This run uses the IHP SG13G2 PDK with a modified .lib file. The gates' delay, capacitance and power values were changed, so the results differ from those of the original IHP SG13G2. The other PDK files (.lef, .gds, wire RC) are unchanged.

[config.mk]
export PLATFORM = ihp-sg13g2
export DESIGN_NAME = exu_wbck_arb
export DESIGN_NICKNAME = d
export VERILOG_FILES = /design/src/rtl/exu_pkg.sv /design/src/rtl/exu_wbck_starve.sv /design/src/rtl/exu_wbck_arb.sv
export SDC_FILE = /design/constraint.sdc
export NUM_CORES = 1
export LEC_CHECK = 0
export ABC_AREA = 1
export ABC_CLOCK_PERIOD_IN_PS = 1160
export BUFFER_PORTS_ARGS = -buffer_cell sg13g2_buf_2
export CAP_MARGIN = 30
export CORE_UTILIZATION = 46
export DETAILED_ROUTE_END_ITERATION = 6
export GPL_ROUTABILITY_DRIVEN = 0
export LIB_FILES = /design/modified/sg13g2_stdcell_typ_1p20V_25C.lib
export PLACE_DENSITY = 0.8
export SYNTH_ARGS = -nofsm -noshare
export SYNTH_HDL_FRONTEND = slang
export SYNTH_SLANG_ARGS = --single-unit
[constraint.sdc]
create_clock -name clk -period 1.16 [get_ports clk]
set_input_delay 0.174 -clock clk [delete_from_list [all_inputs] [get_ports clk]]
set_output_delay 0.174 -clock clk [all_outputs]
set_load 0.1 [all_outputs]
[src/rtl/exu_pkg.sv]
// Shared definitions for the execute-unit write-back path: default widths and
// the encoding that tells the regfile which producer owns the current write.
package exu_pkg;

    localparam int unsigned XLEN_DEF       = 32;
    localparam int unsigned RF_AW_DEF      = 5;
    localparam int unsigned STARVE_MAX_DEF = 4;
    localparam int unsigned STARVE_CNT_W   = 4;

    typedef enum logic [1:0] {
        WB_SRC_NONE = 2'd0,
        WB_SRC_LSU  = 2'd1,
        WB_SRC_MDU  = 2'd2,
        WB_SRC_ALU  = 2'd3
    } wb_src_e;

    // A destination of x0 consumes the write slot but never reaches the regfile.
    function automatic logic rf_write_effective(input logic wen, input logic rd_is_zero);
        return wen & ~rd_is_zero;
    endfunction

endpackage

[src/rtl/exu_wbck_starve.sv]
// Per-requester starvation tracker: counts consecutive lost cycles and raises
// boost once the count reaches STARVE_MAX, until the requester wins or drops.
module exu_wbck_starve
    import exu_pkg::*;
#(
    parameter int unsigned STARVE_MAX = STARVE_MAX_DEF
) (
    input  logic clk,
    input  logic rst_n,
    input  logic valid_i,
    input  logic ready_i,
    output logic boost_o
);

    localparam logic [STARVE_CNT_W-1:0] CNT_MAX = STARVE_CNT_W'(STARVE_MAX);

    logic [STARVE_CNT_W-1:0] cnt_q;
    logic [STARVE_CNT_W-1:0] cnt_d;

    // NOTE: every variable assigned in always_comb gets a default first, so no
    // path leaves it unassigned and no latch is inferred.
    always_comb begin
        cnt_d = cnt_q;
        if (!valid_i || ready_i) begin
            cnt_d = '0;
        end else if (cnt_q != CNT_MAX) begin
            cnt_d = cnt_q + 1'b1;
        end
    end

    // NOTE: state registers use non-blocking assignments so every flop samples
    // the pre-edge values, independent of statement order.
    always_ff @(posedge clk or negedge rst_n) begin
        if (!rst_n) begin
            cnt_q <= '0;
        end else begin
            cnt_q <= cnt_d;
        end
    end

    assign boost_o = (cnt_q == CNT_MAX);

endmodule

[src/rtl/exu_wbck_arb.sv]
// Register-file write-back arbiter: picks one of LSU / MDU / ALU results per
// cycle and registers the winning write into a single output stage.
module exu_wbck_arb
    import exu_pkg::*;
#(
    parameter int unsigned XLEN       = XLEN_DEF,
    parameter int unsigned RF_AW      = RF_AW_DEF,
    parameter int unsigned STARVE_MAX = STARVE_MAX_DEF
) (
    input  logic             clk,
    input  logic             rst_n,

    input  logic             i_lsu_valid,
    output logic             o_lsu_ready,
    input  logic             i_lsu_wen,
    input  logic [RF_AW-1:0] i_lsu_rd,
    input  logic [XLEN-1:0]  i_lsu_data,

    input  logic             i_mdu_valid,
    output logic             o_mdu_ready,
    input  logic             i_mdu_wen,
    input  logic [RF_AW-1:0] i_mdu_rd,
    input  logic [XLEN-1:0]  i_mdu_data,

    input  logic             i_alu_valid,
    output logic             o_alu_ready,
    input  logic             i_alu_wen,
    input  logic [RF_AW-1:0] i_alu_rd,
    input  logic [XLEN-1:0]  i_alu_data,

    output logic             o_rf_wen,
    output logic [RF_AW-1:0] o_rf_waddr,
    output logic [XLEN-1:0]  o_rf_wdata,
    output logic [1:0]       o_wb_src
);

    logic mdu_boost;
    logic alu_boost;

    wb_src_e          grant_src;
    logic             grant_wen;
    logic [RF_AW-1:0] grant_rd;
    logic [XLEN-1:0]  grant_data;

    logic             rf_wen_q,   rf_wen_d;
    logic [RF_AW-1:0] rf_waddr_q, rf_waddr_d;
    logic [XLEN-1:0]  rf_wdata_q, rf_wdata_d;
    wb_src_e          wb_src_q,   wb_src_d;

    exu_wbck_starve #(.STARVE_MAX(STARVE_MAX)) u_mdu_starve (
        .clk     (clk),
        .rst_n   (rst_n),
        .valid_i (i_mdu_valid),
        .ready_i (o_mdu_ready),
        .boost_o (mdu_boost)
    );

    exu_wbck_starve #(.STARVE_MAX(STARVE_MAX)) u_alu_starve (
        .clk     (clk),
        .rst_n   (rst_n),
        .valid_i (i_alu_valid),
        .ready_i (o_alu_ready),
        .boost_o (alu_boost)
    );

    // Boost is qualified by the current valid: the counter only clears a cycle
    // after valid drops, and an idle requester must never be granted.
    always_comb begin
        grant_src = WB_SRC_NONE;
        if (i_alu_valid && alu_boost) begin
            grant_src = WB_SRC_ALU;
        end else if (i_mdu_valid && mdu_boost) begin
            grant_src = WB_SRC_MDU;
        end else if (i_lsu_valid) begin
            grant_src = WB_SRC_LSU;
        end else if (i_mdu_valid) begin
            grant_src = WB_SRC_MDU;
        end else if (i_alu_valid) begin
            grant_src = WB_SRC_ALU;
        end
    end

    assign o_lsu_ready = (grant_src == WB_SRC_LSU);
    assign o_mdu_ready = (grant_src == WB_SRC_MDU);
    assign o_alu_ready = (grant_src == WB_SRC_ALU);

    always_comb begin
        grant_wen  = 1'b0;
        grant_rd   = '0;
        grant_data = '0;
        unique case (grant_src)
            WB_SRC_LSU: begin
                grant_wen  = i_lsu_wen;
                grant_rd   = i_lsu_rd;
                grant_data = i_lsu_data;
            end
            WB_SRC_MDU: begin
                grant_wen  = i_mdu_wen;
                grant_rd   = i_mdu_rd;
                grant_data = i_mdu_data;
            end
            WB_SRC_ALU: begin
                grant_wen  = i_alu_wen;
                grant_rd   = i_alu_rd;
                grant_data = i_alu_data;
            end
            default: ;
        endcase
    end

    // Address and data keep their last value across idle cycles.
    always_comb begin
        wb_src_d   = grant_src;
        rf_wen_d   = 1'b0;
        rf_waddr_d = rf_waddr_q;
        rf_wdata_d = rf_wdata_q;
        if (grant_src != WB_SRC_NONE) begin
            rf_wen_d   = rf_write_effective(grant_wen, grant_rd == '0);
            rf_waddr_d = grant_rd;
            rf_wdata_d = grant_data;
        end
    end

    always_ff @(posedge clk or negedge rst_n) begin
        if (!rst_n) begin
            rf_wen_q   <= 1'b0;
            rf_waddr_q <= '0;
            rf_wdata_q <= '0;
            wb_src_q   <= WB_SRC_NONE;
        end else begin
            rf_wen_q   <= rf_wen_d;
            rf_waddr_q <= rf_waddr_d;
            rf_wdata_q <= rf_wdata_d;
            wb_src_q   <= wb_src_d;
        end
    end

    assign o_rf_wen   = rf_wen_q;
    assign o_rf_waddr = rf_waddr_q;
    assign o_rf_wdata = rf_wdata_q;
    assign o_wb_src   = wb_src_q;

endmodule

[ihp-sg13g2_excerpts/config.mk]
# From ihp-sg13g2/config.mk (excerpt)
# The design's config.mk overrides what is set with ?=.
export DONT_USE_CELLS += \
sg13g2_lgcp_1 \
sg13g2_sighold \
sg13g2_slgcp_1 \
sg13g2_dfrbp_2
export IO_PLACER_V ?= Metal2
export IO_PLACER_H ?= Metal3
export CORE_MARGIN ?= 17.5
export PLACE_DENSITY ?= 0.65
export MIN_ROUTING_LAYER    ?= Metal2
export MAX_ROUTING_LAYER    ?= Metal5
[ihp-sg13g2_excerpts/tech.lef]
# From ihp-sg13g2/lef/sg13g2_tech.lef (excerpt)
LAYER Metal2
  TYPE ROUTING ;
  DIRECTION VERTICAL ;
  PITCH 0.48 ;
  WIDTH 0.20 ;
END Metal2
LAYER Metal3
  TYPE ROUTING ;
  DIRECTION HORIZONTAL ;
  PITCH 0.42 ;
  WIDTH 0.20 ;
END Metal3
LAYER Metal4
  TYPE ROUTING ;
  DIRECTION VERTICAL ;
  PITCH 0.48 ;
  WIDTH 0.20 ;
END Metal4
LAYER Metal5
  TYPE ROUTING ;
  DIRECTION HORIZONTAL ;
  PITCH 0.42 ;
  WIDTH 0.20 ;
END Metal5
# From ihp-sg13g2/lef/sg13g2_stdcell.lef (excerpt)
SITE CoreSite
  CLASS CORE ;
  SIZE 0.48 BY 3.78 ;
END CoreSite
[ihp-sg13g2_excerpts/setRC.tcl]
# From ihp-sg13g2/setRC.tcl (excerpt)
# Resistance in kohm and capacitance in pF, per um of wire. Final timing uses extracted values instead.
set_layer_rc -layer Metal2 -resistance 2.53519E-03 -capacitance 1.69121E-04
set_layer_rc -layer Metal3 -resistance 1.54329E-03 -capacitance 1.82832E-04
set_layer_rc -layer Metal4 -resistance 6.31424E-04 -capacitance 1.66454E-04
set_layer_rc -layer Metal5 -resistance 6.84051E-04 -capacitance 8.57431E-05
set_wire_rc -signal -resistance 2.07259E-03 -capacitance 1.73072E-04
set_wire_rc -clock -resistance 2.48603E-03 -capacitance 1.44812E-04
[ihp-sg13g2_excerpts/modified/cells.lib]
/* modified .lib: these are not the original PDK's values */
/* Excerpt of the modified library that the flow read. Cells: for some kinds of gate, the type with
   the most instances after synthesis of run 1. It also covers part of the worst setup path after
   synthesis of run 1. Some of that path's arcs have their delay table, with only the index points
   near the path's slews and loads. Further tables are examples, with their first few index points
   only. Other cells, attributes and tables are omitted. */
/* /design/modified/sg13g2_stdcell_typ_1p20V_25C.lib (modified) */
library (sg13g2_stdcell_typ_1p20V_25C) {
  delay_model : table_lookup;
  capacitive_load_unit (1,pf);
  leakage_power_unit : "1pW";
  time_unit : "1ns";
  voltage_unit : "1V";
  nom_voltage : 1.2;
  power_lut_template (POWER_7x7ds1) {
    variable_1 : input_transition_time;
    variable_2 : total_output_net_capacitance;
  }
  lu_table_template (TIMING_DELAY_7x7ds1) {
    variable_1 : input_net_transition;
    variable_2 : total_output_net_capacitance;
  }
  power_lut_template (passive_POWER_7x1ds1) {
    variable_1 : input_transition_time;
  }
  cell (sg13g2_a22oi_1) {
    area : 10.8486;
    cell_leakage_power : 166.638;
    pin (Y) {
      direction : "output";
      function : "!((A1*A2)+(B1*B2))";
      timing () {
        related_pin : "A1";
        timing_sense : negative_unate;
        timing_type : combinational;
        cell_rise (TIMING_DELAY_7x7ds1) {
          index_1 ("0.0186, 0.0966");
          index_2 ("0.001, 0.0234");
          values ( \
            "0.0643496, 0.220804", \
            "0.0976133, 0.260439" \
          );
        }
      }
    }
    pin (A1) {
      direction : "input";
      capacitance : 0.00440713;
    }
    pin (A2) {
      direction : "input";
      capacitance : 0.00439588;
    }
    pin (B1) {
      direction : "input";
      capacitance : 0.00431378;
    }
    pin (B2) {
      direction : "input";
      capacitance : 0.00428185;
    }
  }
  cell (sg13g2_buf_2) {
    area : 9.072;
    pin (X) {
      direction : "output";
      function : "A";
      timing () {
        related_pin : "A";
        timing_sense : positive_unate;
        timing_type : combinational;
        cell_rise (TIMING_DELAY_7x7ds1) {
          index_1 ("0.0186, 0.0966, 0.174, 0.3294");
          index_2 ("0.1296, 0.216");
          values ( \
            "0.220145, 0.329707", \
            "0.25511, 0.36446", \
            "0.278645, 0.388033", \
            "0.313367, 0.422467" \
          );
        }
      }
    }
    pin (A) {
      direction : "input";
      capacitance : 0.00385031;
    }
  }
  cell (sg13g2_buf_4) {
    area : 14.5152;
    cell_leakage_power : 387.957;
    pin (X) {
      direction : "output";
      function : "A";
    }
    pin (A) {
      direction : "input";
      capacitance : 0.00544216;
    }
  }
  cell (sg13g2_dfrbpq_1) {
    area : 48.9888;
    cell_leakage_power : 678.986;
    pin (Q) {
      direction : "output";
      function : "IQ";
      timing () {
        related_pin : "CLK";
        timing_sense : non_unate;
        timing_type : rising_edge;
        cell_fall (TIMING_DELAY_7x7ds1) {
          index_1 ("0.0186, 0.0966");
          index_2 ("0.001, 0.0234");
          values ( \
            "0.120342, 0.163112", \
            "0.149677, 0.192545" \
          );
        }
      }
    }
    pin (CLK) {
      direction : "input";
      capacitance : 0.00365598;
      internal_power () {
        rise_power (passive_POWER_7x1ds1) {
          index_1 ("0.0186, 0.0966");
          values ( \
            "0.00706995, 0.00682272" \
          );
        }
      }
    }
    pin (D) {
      direction : "input";
      capacitance : 0.0018739;
    }
    pin (RESET_B) {
      direction : "input";
      capacitance : 0.00671439;
    }
    ff (IQ,IQN) {
      clear : "RESET_B'";
      clocked_on : "CLK";
      next_state : "D";
    }
  }
  cell (sg13g2_inv_1) {
    area : 5.4432;
    cell_leakage_power : 81.9042;
    pin (Y) {
      direction : "output";
      function : "!(A)";
      timing () {
        related_pin : "A";
        timing_sense : negative_unate;
        timing_type : combinational;
        cell_rise (TIMING_DELAY_7x7ds1) {
          index_1 ("0.0186, 0.0966");
          index_2 ("0.001, 0.0234");
          values ( \
            "0.0205647, 0.0848969", \
            "0.0398334, 0.127379" \
          );
        }
      }
    }
    pin (A) {
      direction : "input";
      capacitance : 0.00286745;
    }
  }
  cell (sg13g2_nand2_1) {
    area : 7.2576;
    cell_leakage_power : 103.994;
    pin (Y) {
      direction : "output";
      function : "!(A*B)";
      timing () {
        related_pin : "A";
        timing_sense : negative_unate;
        timing_type : combinational;
        cell_fall (TIMING_DELAY_7x7ds1) {
          index_1 ("0.0186, 0.0966, 0.174, 0.3294");
          index_2 ("0.001, 0.0234");
          values ( \
            "0.0331642, 0.136556", \
            "0.0582243, 0.182159", \
            "0.07235, 0.221318", \
            "0.0916674, 0.282871" \
          );
        }
      }
      internal_power () {
        related_pin : "B";
        rise_power (POWER_7x7ds1) {
          index_1 ("0.0186, 0.0966");
          index_2 ("0.001, 0.0234");
          values ( \
            "0.00201406, 0.00216639", \
            "0.00185655, 0.00202584" \
          );
        }
      }
    }
    pin (A) {
      direction : "input";
      capacitance : 0.00354969;
    }
    pin (B) {
      direction : "input";
      capacitance : 0.00366309;
    }
  }
  cell (sg13g2_nand3_1) {
    area : 9.072;
    pin (Y) {
      direction : "output";
      function : "!(A*B*C)";
      timing () {
        related_pin : "B";
        timing_sense : negative_unate;
        timing_type : combinational;
        cell_rise (TIMING_DELAY_7x7ds1) {
          index_1 ("0.0186, 0.0966, 0.174");
          index_2 ("0.001, 0.0234");
          values ( \
            "0.0324909, 0.102405", \
            "0.0627517, 0.150065", \
            "0.0793433, 0.188546" \
          );
        }
      }
    }
    pin (A) {
      direction : "input";
      capacitance : 0.00354212;
    }
    pin (B) {
      direction : "input";
      capacitance : 0.00370167;
    }
    pin (C) {
      direction : "input";
      capacitance : 0.00366438;
    }
  }
  cell (sg13g2_nor2_2) {
    area : 10.8864;
    pin (Y) {
      direction : "output";
      function : "!(A+B)";
      timing () {
        related_pin : "A";
        timing_sense : negative_unate;
        timing_type : combinational;
        cell_rise (TIMING_DELAY_7x7ds1) {
          index_1 ("0.0186, 0.0966");
          index_2 ("0.001, 0.0234");
          values ( \
            "0.0330915, 0.0892105", \
            "0.0526916, 0.114994" \
          );
        }
      }
      timing () {
        related_pin : "B";
        timing_sense : negative_unate;
        timing_type : combinational;
        cell_fall (TIMING_DELAY_7x7ds1) {
          index_1 ("0.0966, 0.174, 0.3294");
          index_2 ("0.039, 0.0648, 0.108");
          values ( \
            "0.0919296, 0.119233, 0.16091", \
            "0.118863, 0.151504, 0.198433", \
            "0.158378, 0.201434, 0.25946" \
          );
        }
      }
    }
    pin (A) {
      direction : "input";
      capacitance : 0.00609349;
    }
    pin (B) {
      direction : "input";
      capacitance : 0.00588454;
    }
  }
  cell (sg13g2_nor2b_1) {
    area : 9.072;
    cell_leakage_power : 182.361;
    pin (Y) {
      direction : "output";
      function : "!(A+!B_N)";
      internal_power () {
        related_pin : "B_N";
        rise_power (POWER_7x7ds1) {
          index_1 ("0.0186, 0.0966, 0.174");
          index_2 ("0.001, 0.0234, 0.039");
          values ( \
            "0.00449682, 0.0046692, 0.00465689", \
            "0.00439413, 0.00461478, 0.00471133", \
            "0.00435976, 0.00456243, 0.00456946" \
          );
        }
      }
    }
    pin (A) {
      direction : "input";
      capacitance : 0.00306965;
    }
    pin (B_N) {
      direction : "input";
      capacitance : 0.00237923;
    }
  }
  cell (sg13g2_o21ai_1) {
    area : 9.072;
    cell_leakage_power : 186.161;
    pin (Y) {
      direction : "output";
      function : "!((A1+A2)*B1)";
      timing () {
        related_pin : "A2";
        timing_sense : negative_unate;
        timing_type : combinational;
        cell_rise (TIMING_DELAY_7x7ds1) {
          index_1 ("0.0186, 0.0966");
          index_2 ("0.001, 0.0234, 0.039");
          values ( \
            "0.0485416, 0.179582, 0.268701", \
            "0.0729548, 0.209153, 0.298564" \
          );
        }
      }
    }
    pin (A1) {
      direction : "input";
      capacitance : 0.00350641;
    }
    pin (A2) {
      direction : "input";
      capacitance : 0.00347422;
    }
    pin (B1) {
      direction : "input";
      capacitance : 0.00333802;
    }
  }
  cell (sg13g2_xnor2_1) {
    area : 14.5152;
    cell_leakage_power : 286.307;
    pin (Y) {
      direction : "output";
      function : "!(A^B)";
      timing () {
        related_pin : "A";
        timing_sense : non_unate;
        timing_type : combinational;
        cell_rise (TIMING_DELAY_7x7ds1) {
          index_1 ("0.0186, 0.0966, 0.174");
          index_2 ("0.001, 0.0234, 0.039");
          values ( \
            "0.0745227, 0.255389, 0.378595", \
            "0.112255, 0.299459, 0.423164", \
            "0.135695, 0.337523, 0.462297" \
          );
        }
      }
    }
    pin (A) {
      direction : "input";
      capacitance : 0.00803916;
    }
    pin (B) {
      direction : "input";
      capacitance : 0.00727628;
    }
  }
}
# results with the modified .lib
* After elaboration in Yosys (flattened, before gate mapping) *
Index checks and enable logic that the tools add are counted.

word-level totals
  output and inout bits = 43
  register bits = 48

operators by class
  bitwise operators = 2
  $add $sub $neg = 2
  reduce and logical (&&, ||, !) cells = 10
  equal/unequal tests = 7
  muxes and demuxes = 13

operator list
  operator                                                               count
  32-bit case mux with 3 select lines                                    1
  4-bit two-way mux                                                      4
  5-bit case mux with 3 select lines                                     1
  2-bit two-way mux                                                      5
  4-bit by 1-bit adder with 4-bit output, second input constant          2
  4-bit by 3-bit equality test with 1-bit output, second input constant  2
  4-bit by 3-bit != test with 1-bit output, second input constant        2
  2-bit nonzero test                                                     3
  5-bit logical NOT                                                      1
  2-bit equality test, second input constant                             2
  1-bit case mux with 3 select lines                                     1
  2-bit by 1-bit equality test with 1-bit output, second input constant  1
  1-bit logical AND                                                      2
  1-bit logical NOT                                                      2
  1-bit logical OR                                                       2
  1-bit bitwise AND                                                      1
  1-bit two-way mux                                                      1
  1-bit NOT                                                              1

* Logic depth before layout (Yosys ltp) *
Gate-level depths: netlist of run 1.

  depth in word-level cells = 11
  mapped depth = 12
  mapped depth without buffers = 12

* Hierarchy *
Synthesis of run 1 repeated with hierarchy kept, for this count alone.

unflattened totals
  cells, all modules = 297
  area total of the unflattened synthesis = 4652.8 sq um

by module, submodules not included
  module           cells an instance  area an instance (sq um)  times used  sequential area each (sq um)
  exu_wbck_arb     257                3977.8                    1           1959.6
  exu_wbck_starve  20                 337.5                     2           196.0

* Least setup slack after synthesis of run 1 *
Ideal clock, no wire load.

  path kind = register to register
  from = register u_alu_starve.cnt_q[0]
  to = register rf_wdata_q[11] (netlist: o_rf_wdata[11])
  required time = 1.064 ns
  data arrival time = 1.079 ns
  cell stages (with the launch flop) = 9
  library setup time = 0.096 ns
  slack = -0.015 ns
  period minus slack after synthesis = 1.175 ns
  cells stage by stage = dfrbpq_1 nor2_2 nand2_1 o21ai_1 nor2_2 nor2_2 buf_2 nand2_1 nand3_1

between the ends
  longest elaborated chain between the ends = 5
  elaborated cells between the ends (all ways) = 8

ends and longest elaborated chain
  item                                            RTL line               RTL
  start, declared                                 exu_wbck_starve.sv:17  logic [STARVE_CNT_W-1:0] cnt_q;
  start signal, assigned                          exu_wbck_starve.sv:37  cnt_q <= cnt_d;
  4-bit by 3-bit equality test with 1-bit output  exu_wbck_starve.sv:41  assign boost_o = (cnt_q == CNT_MAX);
  1-bit logical AND                               exu_wbck_arb.sv:70     if (i_alu_valid && alu_boost) begin
  2-bit two-way mux                               exu_wbck_arb.sv:70
  2-bit equality test                             n/a
  via o_alu_ready                                 exu_wbck_arb.sv:26     output logic o_alu_ready,
  32-bit case mux with 3 select lines             exu_wbck_arb.sv:91     unique case (grant_src)
  end signal, assigned                            exu_wbck_arb.sv:133    rf_wdata_q <= rf_wdata_d;
  end, declared                                   exu_wbck_arb.sv:47     logic [XLEN-1:0] rf_wdata_q, rf_wdata_d;

The timed path passes the listed nets, and every way through them passes these cells.
A chain may end at the register's enable or synchronous reset.

* Worst setup path in the final report of run 1 *
  from = register u_mdu_starve.cnt_q[0]
  to = register rf_waddr_q[2] (netlist: o_rf_waddr[2])

between the ends
  longest elaborated chain between the ends = 6
  elaborated cells between the ends (all ways) = 9

ends and longest elaborated chain
  item                                                                                          RTL line               RTL
  start, declared                                                                               exu_wbck_starve.sv:17
  start signal, assigned                                                                        exu_wbck_starve.sv:37
  4-bit by 3-bit equality test with 1-bit output (*)                                            exu_wbck_starve.sv:41
  1-bit logical AND (*)                                                                         exu_wbck_arb.sv:72     end else if (i_mdu_valid && mdu_boost) begin
  2-bit two-way mux (*)                                                                         exu_wbck_arb.sv:72
  2-bit two-way mux (*)                                                                         exu_wbck_arb.sv:70
  2-bit equality test / 2-bit by 1-bit equality test with 1-bit output (equally long branches)  exu_wbck_arb.sv:91
  5-bit case mux with 3 select lines                                                            exu_wbck_arb.sv:91
  end signal, assigned                                                                          exu_wbck_arb.sv:132    rf_waddr_q <= rf_waddr_d;
  end, declared                                                                                 exu_wbck_arb.sv:46     logic [RF_AW-1:0] rf_waddr_q, rf_waddr_d;

Every way passes the cells marked *; elsewhere a longest branch is shown, timed or not.

* The excerpt's cells in the synthesized netlist of run 1 *
cells by type
  cell type                      count  total area (sq um)
  nand2_1                        69     500.8
  dfrbpq_1                       48     2351.5
  inv_1                          34     185.1
  nor2b_1                        24     217.7
  a22oi_1                        18     195.3
  nand3_1                        12     108.9
  o21ai_1                        11     99.8
  nor2_2                         7      76.2
  buf_4                          5      72.6
  buf_2                          5      45.4
  xnor2_1                        2      29.0
  types not in the excerpt (12)  81     845.5
  total                          316    4727.6

* Cell delays on the worst setup path before layout of run 1 *
Ideal clock, no wire load.

launch
  path kind = register to register
  clock arrival at the launching flip-flop = 0.0000 ns

arcs
  cell type  timing arc  edge in and out  slew at the input (ns)  fanout  load capacitance (pF)  arc delay (ns)  output arrival (ns)
  dfrbpq_1   CLK to Q    rise to fall     0.0000                  3       0.0129                 0.1360          0.1360
  nor2_2     A to Y      fall to rise     0.0378                  2       0.0067                 0.0526          0.1886
  nand2_1    A to Y      rise to fall     0.0399                  2       0.0063                 0.0656          0.2543
  o21ai_1    A2 to Y     fall to rise     0.0562                  2       0.0084                 0.1047          0.3590
  nor2_2     B to Y      rise to fall     0.1017                  10      0.0575                 0.1135          0.4725
  nor2_2     B to Y      fall to rise     0.0886                  8       0.0457                 0.1644          0.6369
  buf_2      A to X      rise to rise     0.1724                  10      0.1324                 0.2817          0.9186
  nand2_1    A to Y      rise to fall     0.2524                  1       0.0036                 0.1016          1.0203
  nand3_1    B to Y      fall to rise     0.0779                  1       0.0019                 0.0587          1.0790

at the end point
  data arrival time = 1.0790 ns
  required time = 1.0638 ns
  slack = -0.0151 ns

# results with the modified .lib
==> reports/results.ini, run 1 <==
[pwr]
power.density_mw_per_mm2 = 543
power_leakage_nw = 232
vdd_drop_max_uv = 9870
power_mw = 4.07

[global_route]
antenna_found_initial = 0
grt_pass1_wl_mm = 19.8
grt_pass1_vias = 2975
grt-ovfl-total = 0
grt_max_degree = 9
grt_usage = 0.0971

[drt]
wl_metal4_um = 353
dr.pass1.iters = 4
wl_mm = 13.9
drt_iter0_drc = 192
wl_metal3_mm = 5.61
wl_metal2_mm = 7.90
routedWlPerCell_um = 25.2
post_drt_via_cell_ratio = 5.34
num_vias = 2935
antenna_left = 0
drc_errors = 0

[clock_tree]
cts_tree = done
htree_levels = 3
clk_path_buf_depth = 2
path_clk_slew_ps = 50
cts-root-buf = buf_4
insertion_delay_ps = 230
clock_sinks = 48
cts_made_buffers = 9

[run]
maxCapViolCount = 0

[sta]
fin_worst_skew_ps = 4.63
slew_viol_final = 0
finalSetupTns_ps = -1090
fin_ws_ps = -93.4
fin_crit_ps = 1250
tightest_slew_ps = 256
fin_crit_sh = 1.08
finalSetupViolations = 26
final-hold-violation-count = 0
drv_fanout = 0
fmax_mhz = 798
rsz0062_at_grt = yes
relSlewSlack = 0.898

[floorplanning]
initial_core_util = 0.477
die_w_um = 136
rows = 26
ios = 162
die_h_um = 136
core_mm2 = 0.00991
dieArea_mm2 = 0.0186
taps = 0

[synthesis]
syn_nets = 435
yosys_warnings = 1
synthFlopType = dfrbpq_1
synthCells = 316
synth-seq-cells = 48
avgSynthCellArea_um2 = 15.0
yosysUniqueCellTypes = 23
yosysSeqAreaShare = 0.497
netlist_area_mm2 = 0.00473

[layout]
drive_gt1_frac = 0.515
nets = 671
area_delta_synth_final_pct = 58.4
antenna_cells = 0

[placement]
dp_hpwl_mm = 10.9
io_buffers = 161

[status]
outcome = finished, violations left
violations = setup timing

[worst_setup_path]
start_kind = flop
crit_type = flop to flop
worstPathRequired_ps = 1300
cp.arrival_ps = 1390
endpoint_kind = flop
worst-path-max-fanout = 5

[worst_hold_path]
hold_path_class = input port to flop

-- logic make-up after synthesis --
kind of cell / share of synthesized area
buf+inv: 0.0933
xor+xnor: 0.00614
compound gates: 0.0728
simple gates: 0.330
flops: 0.497
-- Yosys cell counts (3+ instances only) --
cell       n  area share
a21oi_1    4      0.0077
a22oi_1   18       0.041
buf_2      5      0.0096
buf_4      5       0.015
buf_8      4       0.020
dfrbpq_1  48        0.50
inv_1     34       0.039
inv_2      3      0.0046
nand2_1   69        0.11
nand2_2   13       0.030
nand3_1   12       0.023
nand4_1   15       0.035
nor2_1    16       0.025
nor2_2     7       0.016
nor2b_1   24       0.046
nor2b_2    3      0.0081
nor3_1    17       0.033
o21ai_1   11       0.021
-- critical path, cell delays in order, from the launching register on --
cell,delay [ps]
dfrbpq_2,160
nor2_2,60
nand2_2,60
nor2b_2,70
nor2_2,40
nor2_2,120
buf_2,110
buf_2,80
nand2_2,100
buf_8,120
nor2b_2,50
nor2_2,30
o21ai_1,60
a21o_1,120
-- registers in the layout, indices dropped and copies added, names as in the netlist --
signal and count:
o_rf_waddr 5, o_rf_wdata 32, o_rf_wen 1, o_wb_src 2, u_alu_starve.cnt_q 4, u_mdu_starve.cnt_q 4
-- final timing paths --
check | endpoint | cells after the start | slack (ps) | from
max | o_rf_waddr[2] | 13 | -90 | u_mdu_starve.cnt_q[0]
min in group asynchronous | o_wb_src[1] | 1 | 160 | rst_n
min | o_rf_wdata[11] | 3 | 130 | i_alu_data[11]
max in group asynchronous | o_rf_wdata[5] | 3 | 650 | rst_n
max reg2reg | o_rf_waddr[2] | 13 | -90 | u_mdu_starve.cnt_q[0]
min reg2reg | o_rf_waddr[0] | 2 | 250 | o_rf_waddr[0]
-- metal layers --
layer,track usage,up-vias,share of wire
Metal5,0,-,0
Metal4,0,0,0.025
Metal3,0.143,67,0.40
Metal2,0.258,1333,0.57
Metal1,-,1535,-
-- metrics by stage --
stage / hold WS (ps) / util / area [um^2] / setup WS, ps / std cells
CTS: 128 / 0.703 / 6960 / -61.8 / 537
floorplan: 203 / - / 4730 / 14.3 / 316
detailed placement: 221 / 0.669 / 6630 / -118 / 514
global placement: 212 / 0.669 / 6630 / -36.7 / 514
finish: 133 / 0.756 / 7490 / -93.4 / 550
global route: 111 / 0.756 / 7490 / -179 / 550
-- report_power, final --
group	switching, mW	internal, mW
registers	0.0834	1.59
clock network	0.432	0.264
logic	1.17	0.531
total	1.69	2.38
-- timing repair --
action | 4_1_cts | 5_1_grt
hold buffers | 0 | 0
pin swaps | 8 | 25
resized for setup | 20 | 66
setup buffers | 14 | 13
endpoints found under the setup margin | 5 | 45
-- cell usage in the layout, fill, tap and decap left out --
master / netlist / routed
nand3b_1: 1 / 1
nand4_1: 15 / 15
o21ai_1: 11 / 11
xnor2_1: 2 / 2
buf_4: 5 / 12
dfrbpq_2: 0 / 5
buf_2: 5 / 171
nor2b_2: 3 / 13
nor3_1: 17 / 12
nor2_2: 7 / 10
inv_1: 34 / 26
a22oi_1: 18 / 18
a21o_1: 1 / 1
buf_1: 0 / 39
inv_4: 2 / 2
dfrbpq_1: 48 / 43
nand2_1: 69 / 56
buf_16: 0 / 9
nor3_2: 2 / 7
a21oi_1: 4 / 4
nand2_2: 13 / 26
buf_8: 4 / 17
nand3_1: 12 / 12
nor2b_1: 24 / 14
inv_2: 3 / 11
nor2_1: 16 / 13
-- layout make-up --
type / count / area, um^2
clock buffer: 9 / 131
inverter: 39 / 243
multi-input combinational: 215 / 2070
timing repair buffer: 239 / 2690
sequential: 48 / 2360
fill: 466 / 2420
Note: power is estimated with default switching activity, not from simulation.
==> inputs of run 2 (changes only) <==
--- a/config.mk
+++ b/config.mk
@@ -13,7 +13,8 @@
 export DETAILED_ROUTE_END_ITERATION = 6
 export GPL_ROUTABILITY_DRIVEN = 0
 export LIB_FILES = /design/modified/sg13g2_stdcell_typ_1p20V_25C.lib
-export PLACE_DENSITY = 0.8
+export PLACE_DENSITY_LB_ADDON = 0.2
+export RECOVER_POWER = 25
 export SYNTH_ARGS = -nofsm -noshare
 export SYNTH_HDL_FRONTEND = slang
 export SYNTH_SLANG_ARGS = --single-unit
# results with the modified .lib
==> reports/results.ini, run 2 (synthesis results as in run 1) <==
[layout]
drive_gt1_frac = 0.475
antenna_cells = 0
nets = 660
final_cell_mix = buf_2 (171), nand2_1 (65), dfrbpq_1 (43)
stdcell_count = 539
fin_util = 0.718
nFillCells = 499
layout_commonest_cell = buf_2
largest_register_ffs = 32
area_delta_synth_final_pct = 50.5

[clock_tree]
path_clk_slew_ps = 50
cts_tree = done
clock_sinks = 48
htree_levels = 3
cts_made_buffers = 9
insertion_delay_ps = 220
clk_path_buf_depth = 2
cts_hold_buf = 0
cts-root-buf = buf_4

[floorplanning]
initial_core_util = 0.477
core_mm2 = 0.00991
dieArea_mm2 = 0.0186
taps = 0
rows = 26
die_h_um = 136
die_w_um = 136
ios = 162

[drt]
antenna_left = 0
drt_iter0_drc = 204
num_vias = 2851
routedWlPerCell_um = 24.9
drc_errors = 0
post_drt_via_cell_ratio = 5.29
wl_mm = 13.4
dr.pass1.iters = 4

[worst_setup_path]
crit_type = flop to output port
r2r_start = u_mdu_starve.cnt_q[0]
path_cells = nor2_2 -> nand2_2 -> nor2b_2 -> nor2_2 -> nor2_2 -> inv_4 -> nor2_2 -> buf_8 -> buf_16
crit_path_max_incr_delay_ps = 150
worst-path-max-fanout = 5
start_kind = flop
ff2ff_path_depth = 12
slowest_stage = dfrbpq_2
crit_path_end = o_mdu_ready
critical_path.startpoint = u_mdu_starve.cnt_q[0]
worstPathRequired_ps = 990
r2r_slack_ps = -60
path_common_cell = nor2_2
endpoint_kind = output port
cp.arrival_ps = 1090
worstReg2RegEnd = o_rf_wdata[23]

[global_route]
grt_usage = 0.0969
grt-ovfl-total = 0
antenna_found_initial = 0
grt_pass1_wl_mm = 19.7
grt_max_degree = 9
grt_pass1_vias = 3056

[status]
violations = setup timing
outcome = finished, violations left

[worst_hold_path]
min-delay-start = i_lsu_data[25]
hold_path_class = input port to flop

[sta]
finalSetupViolations = 41
fin_crit_sh = 1.09
hold_slack_ps = 142
fin_ws_ps = -99.1
relSlewSlack = 0.899
slew_viol_final = 0
drv_fanout = 0
fin_worst_skew_ps = 3.09
fin_crit_ps = 1260
final-hold-violation-count = 0
tightest_slew_ps = 253
fmax_mhz = 794
rsz0062_at_grt = yes

[pwr]
power_leakage_nw = 242
vdd_drop_max_uv = 5480
power.density_mw_per_mm2 = 558

[run]
maxCapViolCount = 0

[placement]
io_buffers = 161
dp_cells = 511
dp_hpwl_mm = 10.9

run 2: worst min-delay path by stage:
stage	endpoint	slack [ps]	cells past startpoint
after global placement	u_alu_starve.cnt_q[0]	210	1
after detailed placement	u_alu_starve.cnt_q[0]	220	1
after CTS	o_rf_wdata[22]	130	3
after global routing	o_rf_wdata[22]	130	3
after floorplan	u_alu_starve.cnt_q[0]	200	1
final	o_rf_wdata[25]	140	3
run 2: repair_timing:
action	in CTS	in global routing
pin swaps	9	17
gates resized for setup	30	25
setup buffers	9	12
setup endpoints to repair	34	49
run 2: critical path: cells and delay by family (launching register included):
| family | cells | cell delay [ps] |
|---|---|---|
| simple gates | 6 | 490 |
| buf+inv | 3 | 220 |
| flops | 1 | 150 |
run 2: per-stage QoR:
stage               instance area, um^2  setup TNS (ps)  worst slack [ps]  power [mW]
floorplan                          4730               0              14.3        2.71
global placement                   6540           -1250             -71.2        3.17
finish                             7120           -1460             -99.1        3.97
CTS                                6910           -1000             -72.5        3.93
detailed placement                 6540           -2780              -115        3.19
global route                       7120           -4570              -155        4.13
run 2: layout make-up:
type / instances / area (um^2) / share of cell area
inverter: 39 / 232 / 0.0326
multi-input combinational: 215 / 2020 / 0.284
timing repair buffer: 228 / 2370 / 0.333
clock buffer: 9 / 131 / 0.0184
sequential: 48 / 2360 / 0.332
run 2: layer usage:
| metal | share of wire | global-route usage | vias up | routed length, um |
|---|---|---|---|---|
| Metal3 | 0.45 | 0.157 | 63 | 6080 |
| Metal5 | 0 | 0 | - | 0 |
| Metal1 | - | - | 1515 | - |
| Metal4 | 0.028 | 0 | 0 | 380 |
| Metal2 | 0.52 | 0.240 | 1273 | 6970 |
run 2: where the power goes:
part / switching (mW) / internal, mW
combinational: 1.15 / 0.472
sequential: 0.0842 / 1.59
clock: 0.414 / 0.264
total: 1.64 / 2.32
==> inputs of run 3 (changes only) <==
--- a/config.mk
+++ b/config.mk
@@ -9,7 +9,7 @@
 export ABC_CLOCK_PERIOD_IN_PS = 1160
 export BUFFER_PORTS_ARGS = -buffer_cell sg13g2_buf_2
 export CAP_MARGIN = 30
-export CORE_UTILIZATION = 46
+export CORE_UTILIZATION = 42
 export DETAILED_ROUTE_END_ITERATION = 6
 export GPL_ROUTABILITY_DRIVEN = 0
 export LIB_FILES = /design/modified/sg13g2_stdcell_typ_1p20V_25C.lib
# results with the modified .lib
==> reports/results.ini, run 3 (synthesis results as in run 1) <==
[global_route]
grt_pass1_wl_mm = 20.3
antenna_found_initial = 0
grt-ovfl-total = 0
grt_usage = 0.0922
grt_max_degree = 9
grt_pass1_vias = 3092

[clock_tree]
cts_made_buffers = 9
path_clk_slew_ps = 50
htree_levels = 3
cts_tree = done
clock_sinks = 48
clk_path_buf_depth = 2
insertion_delay_ps = 230
cts-root-buf = buf_4

[pwr]
p_switching_mw = 1.66
power_leakage_nw = 285
power_frac_comb = 0.414
sequentialPowerShare = 0.415
power_mw = 4.03
vdd_drop_max_uv = 10300
swShare = 0.412
power.density_mw_per_mm2 = 551
cell_internal_pwr_mw = 2.37
clkPwrFrac = 0.171

[worst_setup_path]
start_kind = flop
endpoint_kind = output port
slowest_stage = dfrbpq_2
path_cells = nor2_2 -> nand2_2 -> nor2b_2 -> buf_1 -> nor3_2 -> buf_1 -> nor2_2 -> buf_8 -> buf_16
critical_path.startpoint = u_mdu_starve.cnt_q[1]
worst-path-max-fanout = 3
crit_path_max_incr_delay_ps = 150
r2r_start = u_mdu_starve.cnt_q[1]
cp.arrival_ps = 1050
crit_type = flop to output port
worstPathRequired_ps = 990

[layout]
layout_commonest_cell = buf_2
largest_register_ffs = 32
fin_area_mm2 = 0.00732
drive_gt1_frac = 0.483
area_delta_synth_final_pct = 54.8
final_cell_mix = buf_2 (175), nand2_1 (65), dfrbpq_1 (44)
antenna_cells = 0
nets = 668

[run]
maxCapViolCount = 0

[drt]
post_drt_via_cell_ratio = 5.29
routedWlPerCell_um = 25.2
dr.pass1.iters = 4
wl_mm = 13.8
drc_errors = 0
antenna_left = 0
num_vias = 2891
drt_iter0_drc = 212

[placement]
place_ws_ps = -201
dp_hpwl_mm = 11.1
io_buffers = 161
placed_area_mm2 = 0.00666

[sta]
tightest_slew_ps = 268
fin_crit_sh = 1.05
fin_crit_ps = 1220
final-hold-violation-count = 0
rsz0062_at_grt = yes
slew_viol_final = 0
hold_slack_ps = 138
fin_ws_ps = -60.2
relSlewSlack = 0.893
finalSetupViolations = 10
drv_fanout = 0
fmax_mhz = 820
fin_worst_skew_ps = 8.04

[floorplanning]
taps = 0
dieArea_mm2 = 0.0199
rows = 27
initial_core_util = 0.439
die_w_um = 141
ios = 162
core_mm2 = 0.0108
die_h_um = 141

[worst_hold_path]
min-delay-start = i_alu_valid
hold_path_class = input port to flop

[status]
violations = setup timing
outcome = finished, violations left

[run 3: cell count changes in the layout (fill, tap and decap cells not counted), sizes merged]
cell  previous run  this run
buf            237       245
[run 3: power groups by stage]
stage	clock (mW)	combinational (mW)	sequential, mW
final	0.690	1.67	1.67
after detailed placement	0	1.54	1.69
after floorplan	0	0.350	2.36
after global routing	0.774	1.75	1.69
after global placement	0	1.53	1.68
after CTS	0.710	1.57	1.67
[run 3: layout make-up]
type                            instances  area (um^2)
Fill cell                             558         3460
Sequential cell                        48         2360
Inverter                               39          232
Timing Repair Buffer                  236         2610
Multi-Input combinational cell        215         1990
Clock buffer                            9          131
[run 3: final timing paths]
check                                              to  cells past startpoint  slack, ps
worst max register to register         o_rf_wdata[14]                     12        -40
min in group asynchronous       u_alu_starve.cnt_q[1]                      1        280
worst min register to register  u_alu_starve.cnt_q[0]                      1        210
worst max-delay path                      o_alu_ready                      9        -60
worst min-delay path            u_alu_starve.cnt_q[0]                      3        140
max in group asynchronous               o_rf_waddr[3]                      3        400
[run 3: layer usage]
metal   vias up  wire length, um  GRT usage
Metal1     1528                -          -
Metal2     1308             7370      0.232
Metal3       53             6090      0.145
Metal4        2              321    0.00164
Metal5        -                3          0
[run 3: metrics by stage]
stage	TNS, ps	util	instances
2_1_floorplan	0	-	316
3_3_place_gp	-56.0	0.617	511
3_5_place_dp	-1550	0.618	512
4_1_cts	-904	0.643	533
5_1_grt	-3570	0.679	547
6_report	-300	0.679	547
[run 3: worst max-delay path, delay by kind of cell (launching register included)]
family,cells,cell delay [ps]
buffers and inverters,4,340
DFF,1,150
and+or+nand+nor,5,340
[run 3: what timing repair did]
item / 4_1_cts / 5_1_grt
hold buffers: 0 / 0
resized for setup: 11 / 49
setup endpoints to repair: 12 / 46
pin swaps: 8 / 17
setup buffers: 13 / 14
